This run uses the IHP SG13G2 PDK with a modified .lib file. The gates' delay, capacitance and power values were changed, so the results differ from those of the original IHP SG13G2. The other PDK files (.lef, .gds, wire RC) are unchanged.

$ cat config.mk
export PLATFORM = ihp-sg13g2
export DESIGN_NAME = clk_div_multi
export DESIGN_NICKNAME = d
export VERILOG_FILES = /design/src/rtl/clk_div_multi.sv
export SDC_FILE = /design/constraint.sdc
export NUM_CORES = 1
export LEC_CHECK = 0
export ABC_AREA = 1
export BUFFER_PORTS_ARGS = -buffer_cell sg13g2_buf_2
export CAP_MARGIN = 20
export CELL_PAD_IN_SITES_DETAIL_PLACEMENT = 1
export CELL_PAD_IN_SITES_GLOBAL_PLACEMENT = 1
export CORE_UTILIZATION = 53
export CTS_CLUSTER_SIZE = 5
export DETAILED_ROUTE_END_ITERATION = 10
export LIB_FILES = /design/modified/sg13g2_stdcell_typ_1p20V_25C.lib
export PLACE_DENSITY_LB_ADDON = 0.1
export RECOVER_POWER = 25
export SETUP_SLACK_MARGIN = 0.02
export SLEW_MARGIN = 30
export SYNTH_ARGS = -nofsm -noshare
export SYNTH_HDL_FRONTEND = slang
export SYNTH_SLANG_ARGS = --single-unit
$ cat constraint.sdc
create_clock -name clock_in -period 10.3 [get_ports clock_in]
set_input_delay 3.09 -clock clock_in [delete_from_list [all_inputs] [get_ports clock_in]]
set_output_delay 3.09 -clock clock_in [all_outputs]
set_load 0.05 [all_outputs]
$ cat src/rtl/clk_div_multi.sv
// Multi-channel programmable clock divider with run-time divisor updates
// applied at period boundaries and a global phase-align pulse.
module clk_div_multi #(
    parameter  int          CHANNELS    = 4,
    parameter  int          DIV_W       = 32,
    parameter  int unsigned DEFAULT_DIV = 100_000_000,
    localparam int          CH_W        = (CHANNELS > 1) ? $clog2(CHANNELS) : 1
) (
    input  logic                clock_in,
    input  logic                reset,
    input  logic [CHANNELS-1:0] en,
    input  logic                sync,
    input  logic                wr_en,
    input  logic [CH_W-1:0]     wr_ch,
    input  logic [DIV_W-1:0]    wr_div,
    output logic [CHANNELS-1:0] clock_out,
    output logic [CHANNELS-1:0] tick,
    output logic [CHANNELS-1:0] pend
);

    localparam logic [DIV_W-1:0] RESET_DIV = DIV_W'(DEFAULT_DIV);

    // Number of cycles the divided clock stays high: ceil(d/2).
    function automatic logic [DIV_W-1:0] high_len(input logic [DIV_W-1:0] d);
        return d - (d >> 1);
    endfunction

    // Last count of the current period; only meaningful while d >= 1.
    function automatic logic [DIV_W-1:0] last_cnt(input logic [DIV_W-1:0] d);
        return d - DIV_W'(1);
    endfunction

    for (genvar c = 0; c < CHANNELS; c++) begin : g_ch
        logic [DIV_W-1:0] cnt_p1;
        logic [DIV_W-1:0] div_p1;
        logic [DIV_W-1:0] pdiv_p1;
        logic             pend_p1;
        logic             clk_p1;
        logic             tick_p1;

        logic             wr_hit;
        logic             stopped;
        logic             at_end;
        logic             boundary;

        always_comb begin
            wr_hit   = wr_en && (wr_ch == CH_W'(c));
            stopped  = !en[c] || (div_p1 == '0);
            at_end   = (cnt_p1 == last_cnt(div_p1));
            boundary = stopped || sync || at_end;
        end

        // The pending value is plain data: pend qualifies it.
        always_ff @(posedge clock_in) begin
            if (wr_hit) begin
                pdiv_p1 <= wr_div;
            end
        end

        // Apply uses the pending state from before this edge, so a write
        // landing on a boundary waits for the next one.
        always_ff @(posedge clock_in) begin
            if (reset) begin
                cnt_p1  <= '0;
                div_p1  <= RESET_DIV;
                pend_p1 <= 1'b0;
                clk_p1  <= 1'b0;
                tick_p1 <= 1'b0;
            end else begin
                if (pend_p1 && boundary) begin
                    div_p1  <= pdiv_p1;
                    pend_p1 <= 1'b0;
                end
                if (wr_hit) begin
                    pend_p1 <= 1'b1;
                end

                if (stopped) begin
                    cnt_p1  <= '0;
                    clk_p1  <= 1'b0;
                    tick_p1 <= 1'b0;
                end else begin
                    tick_p1 <= (cnt_p1 == '0);
                    clk_p1  <= (cnt_p1 < high_len(div_p1));
                    if (sync || at_end) begin
                        cnt_p1 <= '0;
                    end else begin
                        cnt_p1 <= cnt_p1 + DIV_W'(1);
                    end
                end
            end
        end

        assign clock_out[c] = clk_p1;
        assign tick[c]      = tick_p1;
        assign pend[c]      = pend_p1;
    end

endmodule
$ cat ihp-sg13g2_excerpts/config.mk
# Excerpt of ihp-sg13g2/config.mk
# A value set with ?= is a default, which the design's own settings replace.
export DONT_USE_CELLS += \
sg13g2_lgcp_1 \
sg13g2_sighold \
sg13g2_slgcp_1 \
sg13g2_dfrbp_2
export IO_PLACER_V ?= Metal2
export IO_PLACER_H ?= Metal3
export CORE_MARGIN ?= 17.5
export PLACE_DENSITY ?= 0.65
export MIN_ROUTING_LAYER    ?= Metal2
export MAX_ROUTING_LAYER    ?= Metal5
$ cat ihp-sg13g2_excerpts/tech.lef
# Excerpt of ihp-sg13g2/lef/sg13g2_tech.lef
LAYER Metal1
  TYPE ROUTING ;
  DIRECTION HORIZONTAL ;
  PITCH 0.42 ;
  WIDTH 0.16 ;
END Metal1
LAYER Metal2
  TYPE ROUTING ;
  DIRECTION VERTICAL ;
  PITCH 0.48 ;
  WIDTH 0.20 ;
END Metal2
LAYER Metal3
  TYPE ROUTING ;
  DIRECTION HORIZONTAL ;
  PITCH 0.42 ;
  WIDTH 0.20 ;
END Metal3
LAYER Metal4
  TYPE ROUTING ;
  DIRECTION VERTICAL ;
  PITCH 0.48 ;
  WIDTH 0.20 ;
END Metal4
LAYER Metal5
  TYPE ROUTING ;
  DIRECTION HORIZONTAL ;
  PITCH 0.42 ;
  WIDTH 0.20 ;
END Metal5
# Excerpt of ihp-sg13g2/lef/sg13g2_stdcell.lef
SITE CoreSite
  CLASS CORE ;
  SIZE 0.48 BY 3.78 ;
END CoreSite
$ cat ihp-sg13g2_excerpts/setRC.tcl
# Excerpt of ihp-sg13g2/setRC.tcl
# Resistance in kohm and capacitance in pF, per um of wire. Final timing uses extracted values instead.
set_layer_rc -layer Metal2 -resistance 2.53519E-03 -capacitance 1.69121E-04
set_layer_rc -layer Metal3 -resistance 1.54329E-03 -capacitance 1.82832E-04
set_layer_rc -layer Metal4 -resistance 6.31424E-04 -capacitance 1.66454E-04
set_layer_rc -layer Metal5 -resistance 6.84051E-04 -capacitance 8.57431E-05
set_wire_rc -signal -resistance 2.07259E-03 -capacitance 1.73072E-04
set_wire_rc -clock -resistance 2.48603E-03 -capacitance 1.44812E-04
$ cat ihp-sg13g2_excerpts/modified/cells.lib
/* Modified .lib (not the original IHP SG13G2 values) */
/* An excerpt, not the whole library; the values are the modified ones that the flow read. Cells:
   for some kinds of gate, the type with the most total area after synthesis. It also covers part of
   the worst setup path after synthesis. Some of that path's arcs have their delay table, with only
   the index points near the path's slews and loads. Where several tables fit an arc's edges, the
   slowest sets its delay; tables that set no delay on this path are left out. The other tables are
   samples, cut to their first index points. Other cells, attributes and tables are omitted. */
/* /design/modified/sg13g2_stdcell_typ_1p20V_25C.lib (modified) */
library (sg13g2_stdcell_typ_1p20V_25C) {
  delay_model : table_lookup;
  capacitive_load_unit (1,pf);
  leakage_power_unit : "1pW";
  time_unit : "1ns";
  voltage_unit : "1V";
  input_threshold_pct_fall : 50;
  input_threshold_pct_rise : 50;
  nom_voltage : 1.2;
  output_threshold_pct_fall : 50;
  output_threshold_pct_rise : 50;
  slew_lower_threshold_pct_fall : 20;
  slew_lower_threshold_pct_rise : 20;
  slew_upper_threshold_pct_fall : 80;
  slew_upper_threshold_pct_rise : 80;
  power_lut_template (POWER_7x7ds1) {
    variable_1 : input_transition_time;
    variable_2 : total_output_net_capacitance;
  }
  lu_table_template (TIMING_DELAY_7x7ds1) {
    variable_1 : input_net_transition;
    variable_2 : total_output_net_capacitance;
  }
  power_lut_template (passive_POWER_7x1ds1) {
    variable_1 : input_transition_time;
  }
  cell (sg13g2_a21oi_1) {
    area : 9.072;
    cell_leakage_power : 143.096;
    pin (Y) {
      direction : "output";
      function : "!((A1*A2)+B1)";
      max_capacitance : 0.3;
      internal_power () {
        related_pin : "B1";
        rise_power (POWER_7x7ds1) {
          index_1 ("0.0186, 0.0966, 0.174");
          index_2 ("0.001, 0.0234, 0.039");
          values ( \
            "0.00295441, 0.00354387, 0.00348949", \
            "0.0028761, 0.00321601, 0.00327929", \
            "0.00307897, 0.00311517, 0.00319356" \
          );
        }
      }
    }
    pin (A1) {
      direction : "input";
      capacitance : 0.00349615;
      rise_capacitance : 0.00346367;
      fall_capacitance : 0.00352863;
    }
    pin (A2) {
      direction : "input";
      capacitance : 0.00353741;
      rise_capacitance : 0.00359115;
      fall_capacitance : 0.00348367;
    }
    pin (B1) {
      direction : "input";
      capacitance : 0.00333882;
      rise_capacitance : 0.00342061;
      fall_capacitance : 0.00325704;
    }
  }
  cell (sg13g2_a22oi_1) {
    area : 10.8486;
    pin (Y) {
      direction : "output";
      function : "!((A1*A2)+(B1*B2))";
      max_capacitance : 0.3;
      timing () {
        related_pin : "B2";
        timing_sense : negative_unate;
        timing_type : combinational;
        when : "(A1 * !A2)";
        cell_rise (TIMING_DELAY_7x7ds1) {
          index_1 ("0.0186, 0.0966");
          index_2 ("0.001, 0.0234");
          values ( \
            "0.0430116, 0.159537", \
            "0.0675121, 0.190655" \
          );
        }
      }
    }
    pin (A1) {
      direction : "input";
      capacitance : 0.00360019;
      rise_capacitance : 0.00357346;
      fall_capacitance : 0.00362691;
    }
    pin (A2) {
      direction : "input";
      capacitance : 0.003591;
      rise_capacitance : 0.00365059;
      fall_capacitance : 0.00353142;
    }
    pin (B1) {
      direction : "input";
      capacitance : 0.00352393;
      rise_capacitance : 0.00368306;
      fall_capacitance : 0.00336481;
    }
    pin (B2) {
      direction : "input";
      capacitance : 0.00349785;
      rise_capacitance : 0.0035714;
      fall_capacitance : 0.00342432;
    }
  }
  cell (sg13g2_and2_1) {
    area : 9.072;
    cell_leakage_power : 225.68;
    pin (X) {
      direction : "output";
      function : "(A*B)";
      max_capacitance : 0.3;
      timing () {
        related_pin : "A";
        timing_sense : positive_unate;
        timing_type : combinational;
        cell_rise (TIMING_DELAY_7x7ds1) {
          index_1 ("0.3294, 0.6408, 1.263");
          index_2 ("0.001, 0.0234, 0.039");
          values ( \
            "0.165907, 0.247493, 0.295898", \
            "0.210095, 0.299742, 0.348029", \
            "0.269486, 0.373972, 0.422731" \
          );
        }
      }
    }
    pin (A) {
      direction : "input";
      capacitance : 0.00343246;
      rise_capacitance : 0.0034349;
      fall_capacitance : 0.00343;
    }
    pin (B) {
      direction : "input";
      capacitance : 0.00342376;
      rise_capacitance : 0.00349583;
      fall_capacitance : 0.0033517;
    }
  }
  cell (sg13g2_buf_1) {
    area : 7.2576;
    cell_leakage_power : 122.452;
    pin (X) {
      direction : "output";
      function : "A";
      max_capacitance : 0.3;
    }
    pin (A) {
      direction : "input";
      capacitance : 0.00294241;
      rise_capacitance : 0.00298055;
      fall_capacitance : 0.00290427;
    }
  }
  cell (sg13g2_buf_2) {
    area : 9.072;
    pin (X) {
      direction : "output";
      function : "A";
      max_capacitance : 0.6;
      timing () {
        related_pin : "A";
        timing_sense : positive_unate;
        timing_type : combinational;
        cell_fall (TIMING_DELAY_7x7ds1) {
          index_1 ("0.0186, 0.0966, 0.174");
          index_2 ("0.001, 0.0468");
          values ( \
            "0.079362, 0.159338", \
            "0.126527, 0.208194", \
            "0.157537, 0.241679" \
          );
        }
      }
    }
    pin (A) {
      direction : "input";
      capacitance : 0.00340504;
      rise_capacitance : 0.0034619;
      fall_capacitance : 0.00334818;
    }
  }
  cell (sg13g2_dfrbpq_1) {
    area : 48.9888;
    cell_leakage_power : 551.357;
    pin (Q) {
      direction : "output";
      function : "IQ";
      max_capacitance : 0.3;
      timing () {
        related_pin : "CLK";
        timing_sense : non_unate;
        timing_type : rising_edge;
        cell_fall (TIMING_DELAY_7x7ds1) {
          index_1 ("0.0186, 0.0966");
          index_2 ("0.001, 0.0234");
          values ( \
            "0.178971, 0.242577", \
            "0.222597, 0.286349" \
          );
        }
      }
    }
    pin (CLK) {
      direction : "input";
      capacitance : 0.00379446;
      rise_capacitance : 0.00406801;
      fall_capacitance : 0.00347532;
      internal_power () {
        rise_power (passive_POWER_7x1ds1) {
          index_1 ("0.0186, 0.0966");
          values ( \
            "0.013919, 0.0134322" \
          );
        }
      }
    }
    pin (D) {
      direction : "input";
      capacitance : 0.00194488;
      rise_capacitance : 0.00193106;
      fall_capacitance : 0.00195872;
    }
    pin (RESET_B) {
      direction : "input";
      capacitance : 0.00696872;
      rise_capacitance : 0.00698233;
      fall_capacitance : 0.00695738;
    }
    ff (IQ,IQN) {
      clear : "RESET_B'";
      clocked_on : "CLK";
      next_state : "D";
    }
  }
  cell (sg13g2_inv_1) {
    area : 5.4432;
    cell_leakage_power : 68.6735;
    pin (Y) {
      direction : "output";
      function : "!(A)";
      max_capacitance : 0.3;
      timing () {
        related_pin : "A";
        timing_sense : negative_unate;
        timing_type : combinational;
        cell_rise (TIMING_DELAY_7x7ds1) {
          index_1 ("0.0966, 0.174");
          index_2 ("0.001, 0.0234");
          values ( \
            "0.0422234, 0.135022", \
            "0.0524269, 0.170692" \
          );
        }
      }
    }
    pin (A) {
      direction : "input";
      capacitance : 0.00318287;
      rise_capacitance : 0.00324031;
      fall_capacitance : 0.00312544;
    }
  }
  cell (sg13g2_nand2_1) {
    area : 7.2576;
    cell_leakage_power : 131.618;
    pin (Y) {
      direction : "output";
      function : "!(A*B)";
      max_capacitance : 0.3;
      timing () {
        related_pin : "A";
        timing_sense : negative_unate;
        timing_type : combinational;
        cell_fall (TIMING_DELAY_7x7ds1) {
          index_1 ("0.0186, 0.0966, 0.174, 0.3294, 0.6408, 1.263");
          index_2 ("0.001, 0.0234, 0.039");
          values ( \
            "0.042812, 0.176282, 0.266794", \
            "0.0751623, 0.235151, 0.326851", \
            "0.0933972, 0.285701, 0.38367", \
            "0.118334, 0.36516, 0.480091", \
            "0.153698, 0.482409, 0.629053", \
            "0.202952, 0.650861, 0.844047" \
          );
        }
      }
    }
    pin (A) {
      direction : "input";
      capacitance : 0.00430004;
      rise_capacitance : 0.00436218;
      fall_capacitance : 0.00423789;
    }
    pin (B) {
      direction : "input";
      capacitance : 0.0044374;
      rise_capacitance : 0.00461308;
      fall_capacitance : 0.0042617;
    }
  }
  cell (sg13g2_nor2_1) {
    area : 7.2576;
    cell_leakage_power : 111.947;
    pin (Y) {
      direction : "output";
      function : "!(A+B)";
      max_capacitance : 0.3;
      internal_power () {
        related_pin : "B";
        rise_power (POWER_7x7ds1) {
          index_1 ("0.0186, 0.0966");
          index_2 ("0.001, 0.0234, 0.039");
          values ( \
            "0.0035426, 0.00420521, 0.00420918", \
            "0.0034103, 0.0038035, 0.00385983" \
          );
        }
      }
    }
    pin (A) {
      direction : "input";
      capacitance : 0.00331434;
      rise_capacitance : 0.00328328;
      fall_capacitance : 0.00334541;
    }
    pin (B) {
      direction : "input";
      capacitance : 0.00318178;
      rise_capacitance : 0.00326212;
      fall_capacitance : 0.00310142;
    }
  }
  cell (sg13g2_nor3_1) {
    area : 9.072;
    pin (Y) {
      direction : "output";
      function : "!(A+B+C)";
      max_capacitance : 0.3;
      timing () {
        related_pin : "A";
        timing_sense : negative_unate;
        timing_type : combinational;
        cell_rise (TIMING_DELAY_7x7ds1) {
          index_1 ("0.0186, 0.0966");
          index_2 ("0.001, 0.0234");
          values ( \
            "0.106706, 0.383087", \
            "0.142253, 0.421148" \
          );
        }
      }
    }
    pin (A) {
      direction : "input";
      capacitance : 0.00328197;
      rise_capacitance : 0.00323744;
      fall_capacitance : 0.00332648;
    }
    pin (B) {
      direction : "input";
      capacitance : 0.00329426;
      rise_capacitance : 0.00328379;
      fall_capacitance : 0.00330475;
    }
    pin (C) {
      direction : "input";
      capacitance : 0.00315965;
      rise_capacitance : 0.00324404;
      fall_capacitance : 0.00307526;
    }
  }
  cell (sg13g2_o21ai_1) {
    area : 9.072;
    cell_leakage_power : 212.755;
    pin (Y) {
      direction : "output";
      function : "!((A1+A2)*B1)";
      max_capacitance : 0.3;
      timing () {
        related_pin : "A2";
        timing_sense : negative_unate;
        timing_type : combinational;
        cell_fall (TIMING_DELAY_7x7ds1) {
          index_1 ("0.0186, 0.0966, 0.174");
          index_2 ("0.001, 0.0234");
          values ( \
            "0.0377495, 0.128326", \
            "0.060063, 0.161991", \
            "0.0722604, 0.189746" \
          );
        }
      }
    }
    pin (A1) {
      direction : "input";
      capacitance : 0.00401214;
      rise_capacitance : 0.00412237;
      fall_capacitance : 0.00390191;
    }
    pin (A2) {
      direction : "input";
      capacitance : 0.00397531;
      rise_capacitance : 0.00419777;
      fall_capacitance : 0.00375286;
    }
    pin (B1) {
      direction : "input";
      capacitance : 0.00381946;
      rise_capacitance : 0.00392655;
      fall_capacitance : 0.00371237;
    }
  }
  cell (sg13g2_or2_1) {
    area : 9.072;
    cell_leakage_power : 139.023;
    pin (X) {
      direction : "output";
      function : "(A+B)";
      max_capacitance : 0.3;
      timing () {
        related_pin : "A";
        timing_sense : positive_unate;
        timing_type : combinational;
        cell_rise (TIMING_DELAY_7x7ds1) {
          index_1 ("0.0186, 0.0966");
          index_2 ("0.001, 0.0234, 0.039");
          values ( \
            "0.059185, 0.128458, 0.174063", \
            "0.0982069, 0.168029, 0.21369" \
          );
        }
      }
    }
    pin (A) {
      direction : "input";
      capacitance : 0.002765;
      rise_capacitance : 0.00275442;
      fall_capacitance : 0.00277557;
    }
    pin (B) {
      direction : "input";
      capacitance : 0.00257277;
      rise_capacitance : 0.00263084;
      fall_capacitance : 0.0025147;
    }
  }
  cell (sg13g2_tiehi) {
    area : 7.2576;
    cell_leakage_power : 58.0661;
    pin (L_HI) {
      direction : "output";
      function : "1";
    }
  }
  cell (sg13g2_xnor2_1) {
    area : 14.5152;
    cell_leakage_power : 268.778;
    pin (Y) {
      direction : "output";
      function : "!(A^B)";
      max_capacitance : 0.3;
      timing () {
        related_pin : "B";
        timing_sense : non_unate;
        timing_type : combinational;
        cell_fall (TIMING_DELAY_7x7ds1) {
          index_1 ("0.0966, 0.174, 0.3294");
          index_2 ("0.001, 0.0234");
          values ( \
            "0.06618, 0.170096", \
            "0.0816564, 0.200588", \
            "0.101628, 0.250908" \
          );
        }
      }
    }
    pin (A) {
      direction : "input";
      capacitance : 0.00742076;
      rise_capacitance : 0.00746457;
      fall_capacitance : 0.00737695;
    }
    pin (B) {
      direction : "input";
      capacitance : 0.00671657;
      rise_capacitance : 0.00674469;
      fall_capacitance : 0.00668845;
    }
  }
}
Results with the modified .lib:
* The excerpt's cells in the synthesized netlist
** Instances and area
- dfrbpq_1 :: count 396, area of all instances 19399.6 µm²
- nor2_1 :: count 665, area of all instances 4826.3 µm²
- a21oi_1 :: count 445, area of all instances 4037.0 µm²
- xnor2_1 :: count 233, area of all instances 3382.0 µm²
- inv_1 :: count 607, area of all instances 3304.0 µm²
- o21ai_1 :: count 210, area of all instances 1905.1 µm²
- buf_1 :: count 236, area of all instances 1712.8 µm²
- nor3_1 :: count 189, area of all instances 1714.6 µm²
- nand2_1 :: count 219, area of all instances 1589.4 µm²
- a22oi_1 :: count 119, area of all instances 1291.0 µm²
- buf_2 :: count 39, area of all instances 353.8 µm²
- and2_1 :: count 28, area of all instances 254.0 µm²
- or2_1 :: count 7, area of all instances 63.5 µm²
- tiehi :: count 1, area of all instances 7.3 µm²
- types not in the excerpt (20) :: count 362, area of all instances 4398.1 µm²
- total :: count 3756, area of all instances 48238.6 µm²

* Slew, load and delay along the worst setup path after synthesis
OpenSTA, ideal clock, no wires.
** Launch
- Path type :: flip-flop to flip-flop
- Launch clock arrival :: 0.0000 ns
** Arcs
- dfrbpq_1 :: arc CLK->Q, transitions rise->fall, input transition 0.0000 ns, fanout 1, load 0.0034 pF, arc delay 0.1752 ns, arrival at the output 0.1752 ns
- buf_2 :: arc A->X, transitions fall->fall, input transition 0.0246 ns, fanout 5, load 0.0211 pF, arc delay 0.1181 ns, arrival at the output 0.2934 ns
- nor3_1 :: arc A->Y, transitions fall->rise, input transition 0.0584 ns, fanout 4, load 0.0162 pF, arc delay 0.3126 ns, arrival at the output 0.6060 ns
- and2_1 :: arc A->X, transitions rise->rise, input transition 0.3323 ns, fanout 1, load 0.0035 pF, arc delay 0.1753 ns, arrival at the output 0.7812 ns
- buf_2 :: arc A->X, transitions rise->rise, input transition 0.0438 ns, fanout 4, load 0.0178 pF, arc delay 0.1223 ns, arrival at the output 0.9035 ns
- nand2_1 :: arc A->Y, transitions rise->fall, input transition 0.0630 ns, fanout 3, load 0.0129 pF, arc delay 0.1403 ns, arrival at the output 1.0438 ns
- inv_1 :: arc A->Y, transitions fall->rise, input transition 0.1269 ns, fanout 2, load 0.0087 pF, arc delay 0.0817 ns, arrival at the output 1.1255 ns
- nand2_1 :: arc A->Y, transitions rise->fall, input transition 0.0663 ns, fanout 3, load 0.0097 pF, arc delay 0.1208 ns, arrival at the output 1.2463 ns
- nor2_1 :: arc B->Y, transitions fall->rise, input transition 0.1041 ns, fanout 3, load 0.0145 pF, arc delay 0.2060 ns, arrival at the output 1.4523 ns
- nand2_1 :: arc A->Y, transitions rise->fall, input transition 0.2017 ns, fanout 4, load 0.0160 pF, arc delay 0.2330 ns, arrival at the output 1.6854 ns
- nor3_1 :: arc C->Y, transitions fall->rise, input transition 0.1847 ns, fanout 4, load 0.0187 pF, arc delay 0.3802 ns, arrival at the output 2.0656 ns
- nand2_1 :: arc A->Y, transitions rise->fall, input transition 0.3878 ns, fanout 3, load 0.0129 pF, arc delay 0.2644 ns, arrival at the output 2.3300 ns
- nor2_1 :: arc B->Y, transitions fall->rise, input transition 0.2076 ns, fanout 2, load 0.0076 pF, arc delay 0.1749 ns, arrival at the output 2.5049 ns
- nand2_1 :: arc A->Y, transitions rise->fall, input transition 0.1531 ns, fanout 3, load 0.0129 pF, arc delay 0.1861 ns, arrival at the output 2.6911 ns
- nor2_1 :: arc B->Y, transitions fall->rise, input transition 0.1486 ns, fanout 2, load 0.0111 pF, arc delay 0.1923 ns, arrival at the output 2.8833 ns
- xnor2_1 :: arc B->Y, transitions rise->fall, input transition 0.1762 ns, fanout 2, load 0.0072 pF, arc delay 0.1148 ns, arrival at the output 2.9982 ns
- a22oi_1 :: arc B2->Y, transitions fall->rise, input transition 0.0681 ns, fanout 1, load 0.0046 pF, arc delay 0.0782 ns, arrival at the output 3.0764 ns
- nand3_1 :: arc B->Y, transitions rise->fall, input transition 0.0744 ns, fanout 1, load 0.0033 pF, arc delay 0.1228 ns, arrival at the output 3.1992 ns
- nor3_1 :: arc B->Y, transitions fall->rise, input transition 0.1028 ns, fanout 1, load 0.0035 pF, arc delay 0.1670 ns, arrival at the output 3.3661 ns
- a21oi_1 :: arc A1->Y, transitions rise->fall, input transition 0.1351 ns, fanout 3, load 0.0109 pF, arc delay 0.1138 ns, arrival at the output 3.4799 ns
- nor2b_1 :: arc A->Y, transitions fall->rise, input transition 0.0870 ns, fanout 1, load 0.0035 pF, arc delay 0.0990 ns, arrival at the output 3.5788 ns
- buf_2 :: arc A->X, transitions rise->rise, input transition 0.0842 ns, fanout 10, load 0.0376 pF, arc delay 0.1876 ns, arrival at the output 3.7664 ns
- buf_2 :: arc A->X, transitions rise->rise, input transition 0.1131 ns, fanout 10, load 0.0420 pF, arc delay 0.2115 ns, arrival at the output 3.9779 ns
- o21ai_1 :: arc A2->Y, transitions rise->fall, input transition 0.1245 ns, fanout 1, load 0.0033 pF, arc delay 0.0753 ns, arrival at the output 4.0532 ns
- a21oi_1 :: arc B1->Y, transitions fall->rise, input transition 0.0617 ns, fanout 1, load 0.0019 pF, arc delay 0.0572 ns, arrival at the output 4.1104 ns
** At the end point
- Arrival :: 4.1104 ns
- Data required time :: 10.1566 ns
- Path slack :: 6.0462 ns

Results with the modified .lib:
==> summary.md <==
| Metric | Value |
|---|---|
| Gpl congestion | `0.485` |
| Die area | `113000 um2` |
| Nets | `approximately 4200` |
| Max-slew violations | `0` |
| R2r startpoint | `g_ch[1].div_p1[2]` |
| CP endpoint kind | `flip-flop` |
| Clock latency of the later-clocked register in the worst-skew pair | `~500 ps` |
| Highest routed metal layer | `Metal5` |
| Routed wl Metal4 | `between 3000 and 4000 um` |
| Yosys warnings | `1` |
| CTS Sinks | `about 400` |
| RR Endpoint | `g_ch[1].div_p1[18]` |
| DR vias/cell | `between 5 and 6` |
| Worst EP required | `approximately 11000 ps` |
| # DRC | `0` |
| Power per Cell Area | `109 nW/um2` |
| Rel. slew slack | `~71%` |
| Area after DPL | `50300 um2` |
| Drt first-iter violations | `approximately 1300` |
| Total track usage | `approximately an eighth` |
| Initial antenna violation count | `0` |
| CP endpoint | `g_ch[1].div_p1[18]` |
| Core ar. | `about 90000 um2` |
| Outcome | `finished, violations left` |
| Number of global-route vias before repair | `around 25000` |
| CTS buffer count | `97` |
| Cell variety after synth | `34` |
| # Taps | `0` |
| Total gr overflow | `0` |
| Hold Slack | `roughly 320 ps` |
| Final Skew | `around 12 ps` |
| Vias | `roughly 25000` |
| Tmin final | `6360 ps` |
| Failing checks | `fanout limit` |
| Top-Level Pins | `54` |
| Drt wl/cell | `between 20 and 30 um` |
| CTS H-tree depth | `4` |
| F_max | `157 MHz` |
| CTS hold repair buffers | `0` |
| Site Rows | `79` |
| ANT nets after route | `0` |
| Synthesized area per cell | `approximately 13 um2` |
| RSZ-0062 raised after global routing | `false` |
| Crit path arrival time | `approximately 6700 ps` |
| Largest net degree at the start of global routing | `17` |
| Crit Path Max Fanout | `8` |
| Root buffer cell | `buf_16` |
| CTS max path bufs | `3` |
| Ant diodes | `0` |
| First-pass GRT wire length | `between 150000 and 200000 um` |
| Core Util, Final | `60.7%` |
| Worst Setup Start Kind | `flip-flop` |
| Final hold vios | `0` |
| Post-Layout Inst Area | `approximately 55000 um2` |
| Max-Cap Viols | `0` |
| Dpl hpwl | `between 80000 and 90000 um` |
| Slowest library cell on the worst path | `nor3_1` |
| Setup WS post-layout | `~3900 ps` |
| Initial core utilization | `between 50% and 60%` |
| Period utilization | `between 60% and 70%` |
| Dpl ws | `a little over 4000 ps` |
| Final Setup Violations | `0` |
| Die width | `roughly 340 um` |
| Die Span Y | `337 um` |
| R2R Setup Slk | `3940 ps` |
| Peak VDD IR | `0.00192 V` |
| Reg2Reg Depth | `25` |
| Setup TNS | `0 ps` |
| Hold WC Path Type | `reg -> reg` |
| Worst-Margin Slew | `between 700 and 800 ps` |
| Cell Area, Synth | `between 40000 and 50000 um2` |
| Metal2 Routed Length | `about 60000 um` |
| Sequential-to-total area share from yosys stat | `40.2%` |
| Total iterations of the first detailed-routing run | `5` |
| Drt total wl | `between 100000 and 150000 um` |
| Post-cts sizing count | `0` |
| Setup repair bufs after CTS | `0` |
| Mapped Cells | `~3800` |
| Max-fanout violation count | `1` |
| Synth Register Bits | `about 400` |
| P_leak | `between 2 and 2.5 uW` |
| Detailed-routed wire length on Metal3 | `roughly 44000 um` |
| CP peak stage delay | `about 480 ps` |
| Layout area overhead | `13.3%` |
| TritonCTS clock tree | `built` |
| Layout cell share with drive strength beyond 1 | `under 10%` |
| CTS clk-pin slew, worst paths | `30 ps` |
| Port bufs | `53` |
| Worst Setup SP | `g_ch[1].div_p1[2]` |
| WS Path Type | `reg -> reg` |
[state kept, by name, summed over array words and instances, names as in the netlist]
| register | flops |
|---|---|
| g_ch.tick_p1 | 4 |
| g_ch.cnt_p1 | 128 |
| g_ch.pdiv_p1 | 128 |
| g_ch.pend_p1 | 4 |
| g_ch.clk_p1 | 4 |
| g_ch.div_p1 | 128 |
[logic make-up after synthesis]
group	Yosys count	share of synthesized area [%]
DFF	396	40.2
other	1	0.0150
xor gates and xnor gates	336	10.1
buffers and inverters	894	11.5
AOI/OAI and AO/OA	791	15.5
and+or+nand+nor	1338	22.7
[stage by stage]
stage / total power (uW) / std cells
after floorplan: 3130 / 4151
final: 5930 / 4140
after global placement: 3220 / 4041
after CTS: 5940 / 4140
after detailed placement: 3240 / 4041
after global routing: 6070 / 4140
[worst min-delay path by stage]
stage / slack [ps] / to / cells after the start / start
final: 320 / g_ch[0].div_p1[31] / 2 / g_ch[0].pdiv_p1[31]
after floorplan: 300 / g_ch[0].div_p1[0] / 2 / g_ch[0].pdiv_p1[0]
after CTS: 320 / g_ch[0].div_p1[31] / 2 / g_ch[0].pdiv_p1[31]
after global routing: 310 / g_ch[1].div_p1[17] / 2 / g_ch[1].pdiv_p1[17]
after global placement: 310 / g_ch[0].div_p1[31] / 2 / g_ch[0].pdiv_p1[31]
after detailed placement: 310 / g_ch[1].div_p1[19] / 2 / g_ch[1].pdiv_p1[19]
[worst max-delay path: cells and delay by family, from the launching register on]
kind | cells | cell delay (ps)
simple gates | 14 | 3710
buf+inv | 6 | 1570
compound gates | 4 | 450
flops | 1 | 300
xor+xnor | 1 | 130
[layout make-up]
class | count | area [um2]
clock buffers | 98 | 4410
repair buffers | 174 | 1330
fillers | 6431 | 35400
multi-input cells | 2465 | 23300
clock inverters | 1 | 10.9
tie cells | 396 | 2870
inverters | 610 | 3330
flip-flops and latches | 396 | 19400
[routing by layer]
metal / GRT usage [%] / vias up
Metal1: - / 12600
Metal2: 33.0 / 11400
Metal3: 18.5 / 471
Metal4: 0.380 / 2
Metal5: 0 / -
[cells in the mapped netlist]
| library cell | n | area share, % |
|---|---|---|
| a21o_1 | 7 | 0.18 |
| a21oi_1 | 445 | 8.4 |
| a21oi_2 | 1 | 0.030 |
| a221oi_1 | 9 | 0.27 |
| a22oi_1 | 119 | 2.7 |
| and2_1 | 28 | 0.53 |
| and3_1 | 5 | 0.13 |
| buf_1 | 236 | 3.6 |
| buf_2 | 39 | 0.73 |
| buf_4 | 7 | 0.21 |
| buf_8 | 2 | 0.098 |
| dfrbpq_1 | 396 | 40 |
| inv_1 | 607 | 6.8 |
| inv_2 | 3 | 0.045 |
| nand2_1 | 219 | 3.3 |
| nand2_2 | 8 | 0.18 |
| nand2b_1 | 37 | 0.70 |
| nand3_1 | 47 | 0.88 |
| nand3b_1 | 3 | 0.079 |
| nand4_1 | 31 | 0.70 |
| nor2_1 | 665 | 10 |
| nor2_2 | 6 | 0.14 |
| nor2b_1 | 16 | 0.30 |
| nor2b_2 | 1 | 0.026 |
| nor3_1 | 189 | 3.6 |
| nor3_2 | 27 | 0.91 |
| nor4_1 | 45 | 1.0 |
| o21ai_1 | 210 | 3.9 |
| or2_1 | 7 | 0.13 |
| or3_1 | 1 | 0.026 |
| or4_1 | 3 | 0.090 |
| tiehi | 1 | 0.015 |
| xnor2_1 | 233 | 7.0 |
| xor2_1 | 103 | 3.1 |
[cell usage in the layout, fill, tap and decap left out, types with 5 or more instances in the layout]
master	count
buf_1	135
nor2_2	5
and3_1	5
nand3_1	47
a221oi_1	9
nor2_1	666
tiehi	396
xor2_1	103
nand4_1	31
buf_16	97
xnor2_1	233
a21o_1	7
nor2b_1	16
nor3_2	27
a21oi_1	445
nand2b_1	37
nand2_2	8
a22oi_1	119
and2_1	28
buf_2	40
dfrbpq_1	396
o21ai_1	210
nor3_1	189
inv_1	607
nor4_1	45
or2_1	7
nand2_1	219
[where the power goes]
part	internal, uW	switching, uW	total (uW)
combinational	187	256	444
clock	2010	700	2710
sequential	2720	59.6	2780
Power figures use the tool's default switching activity.
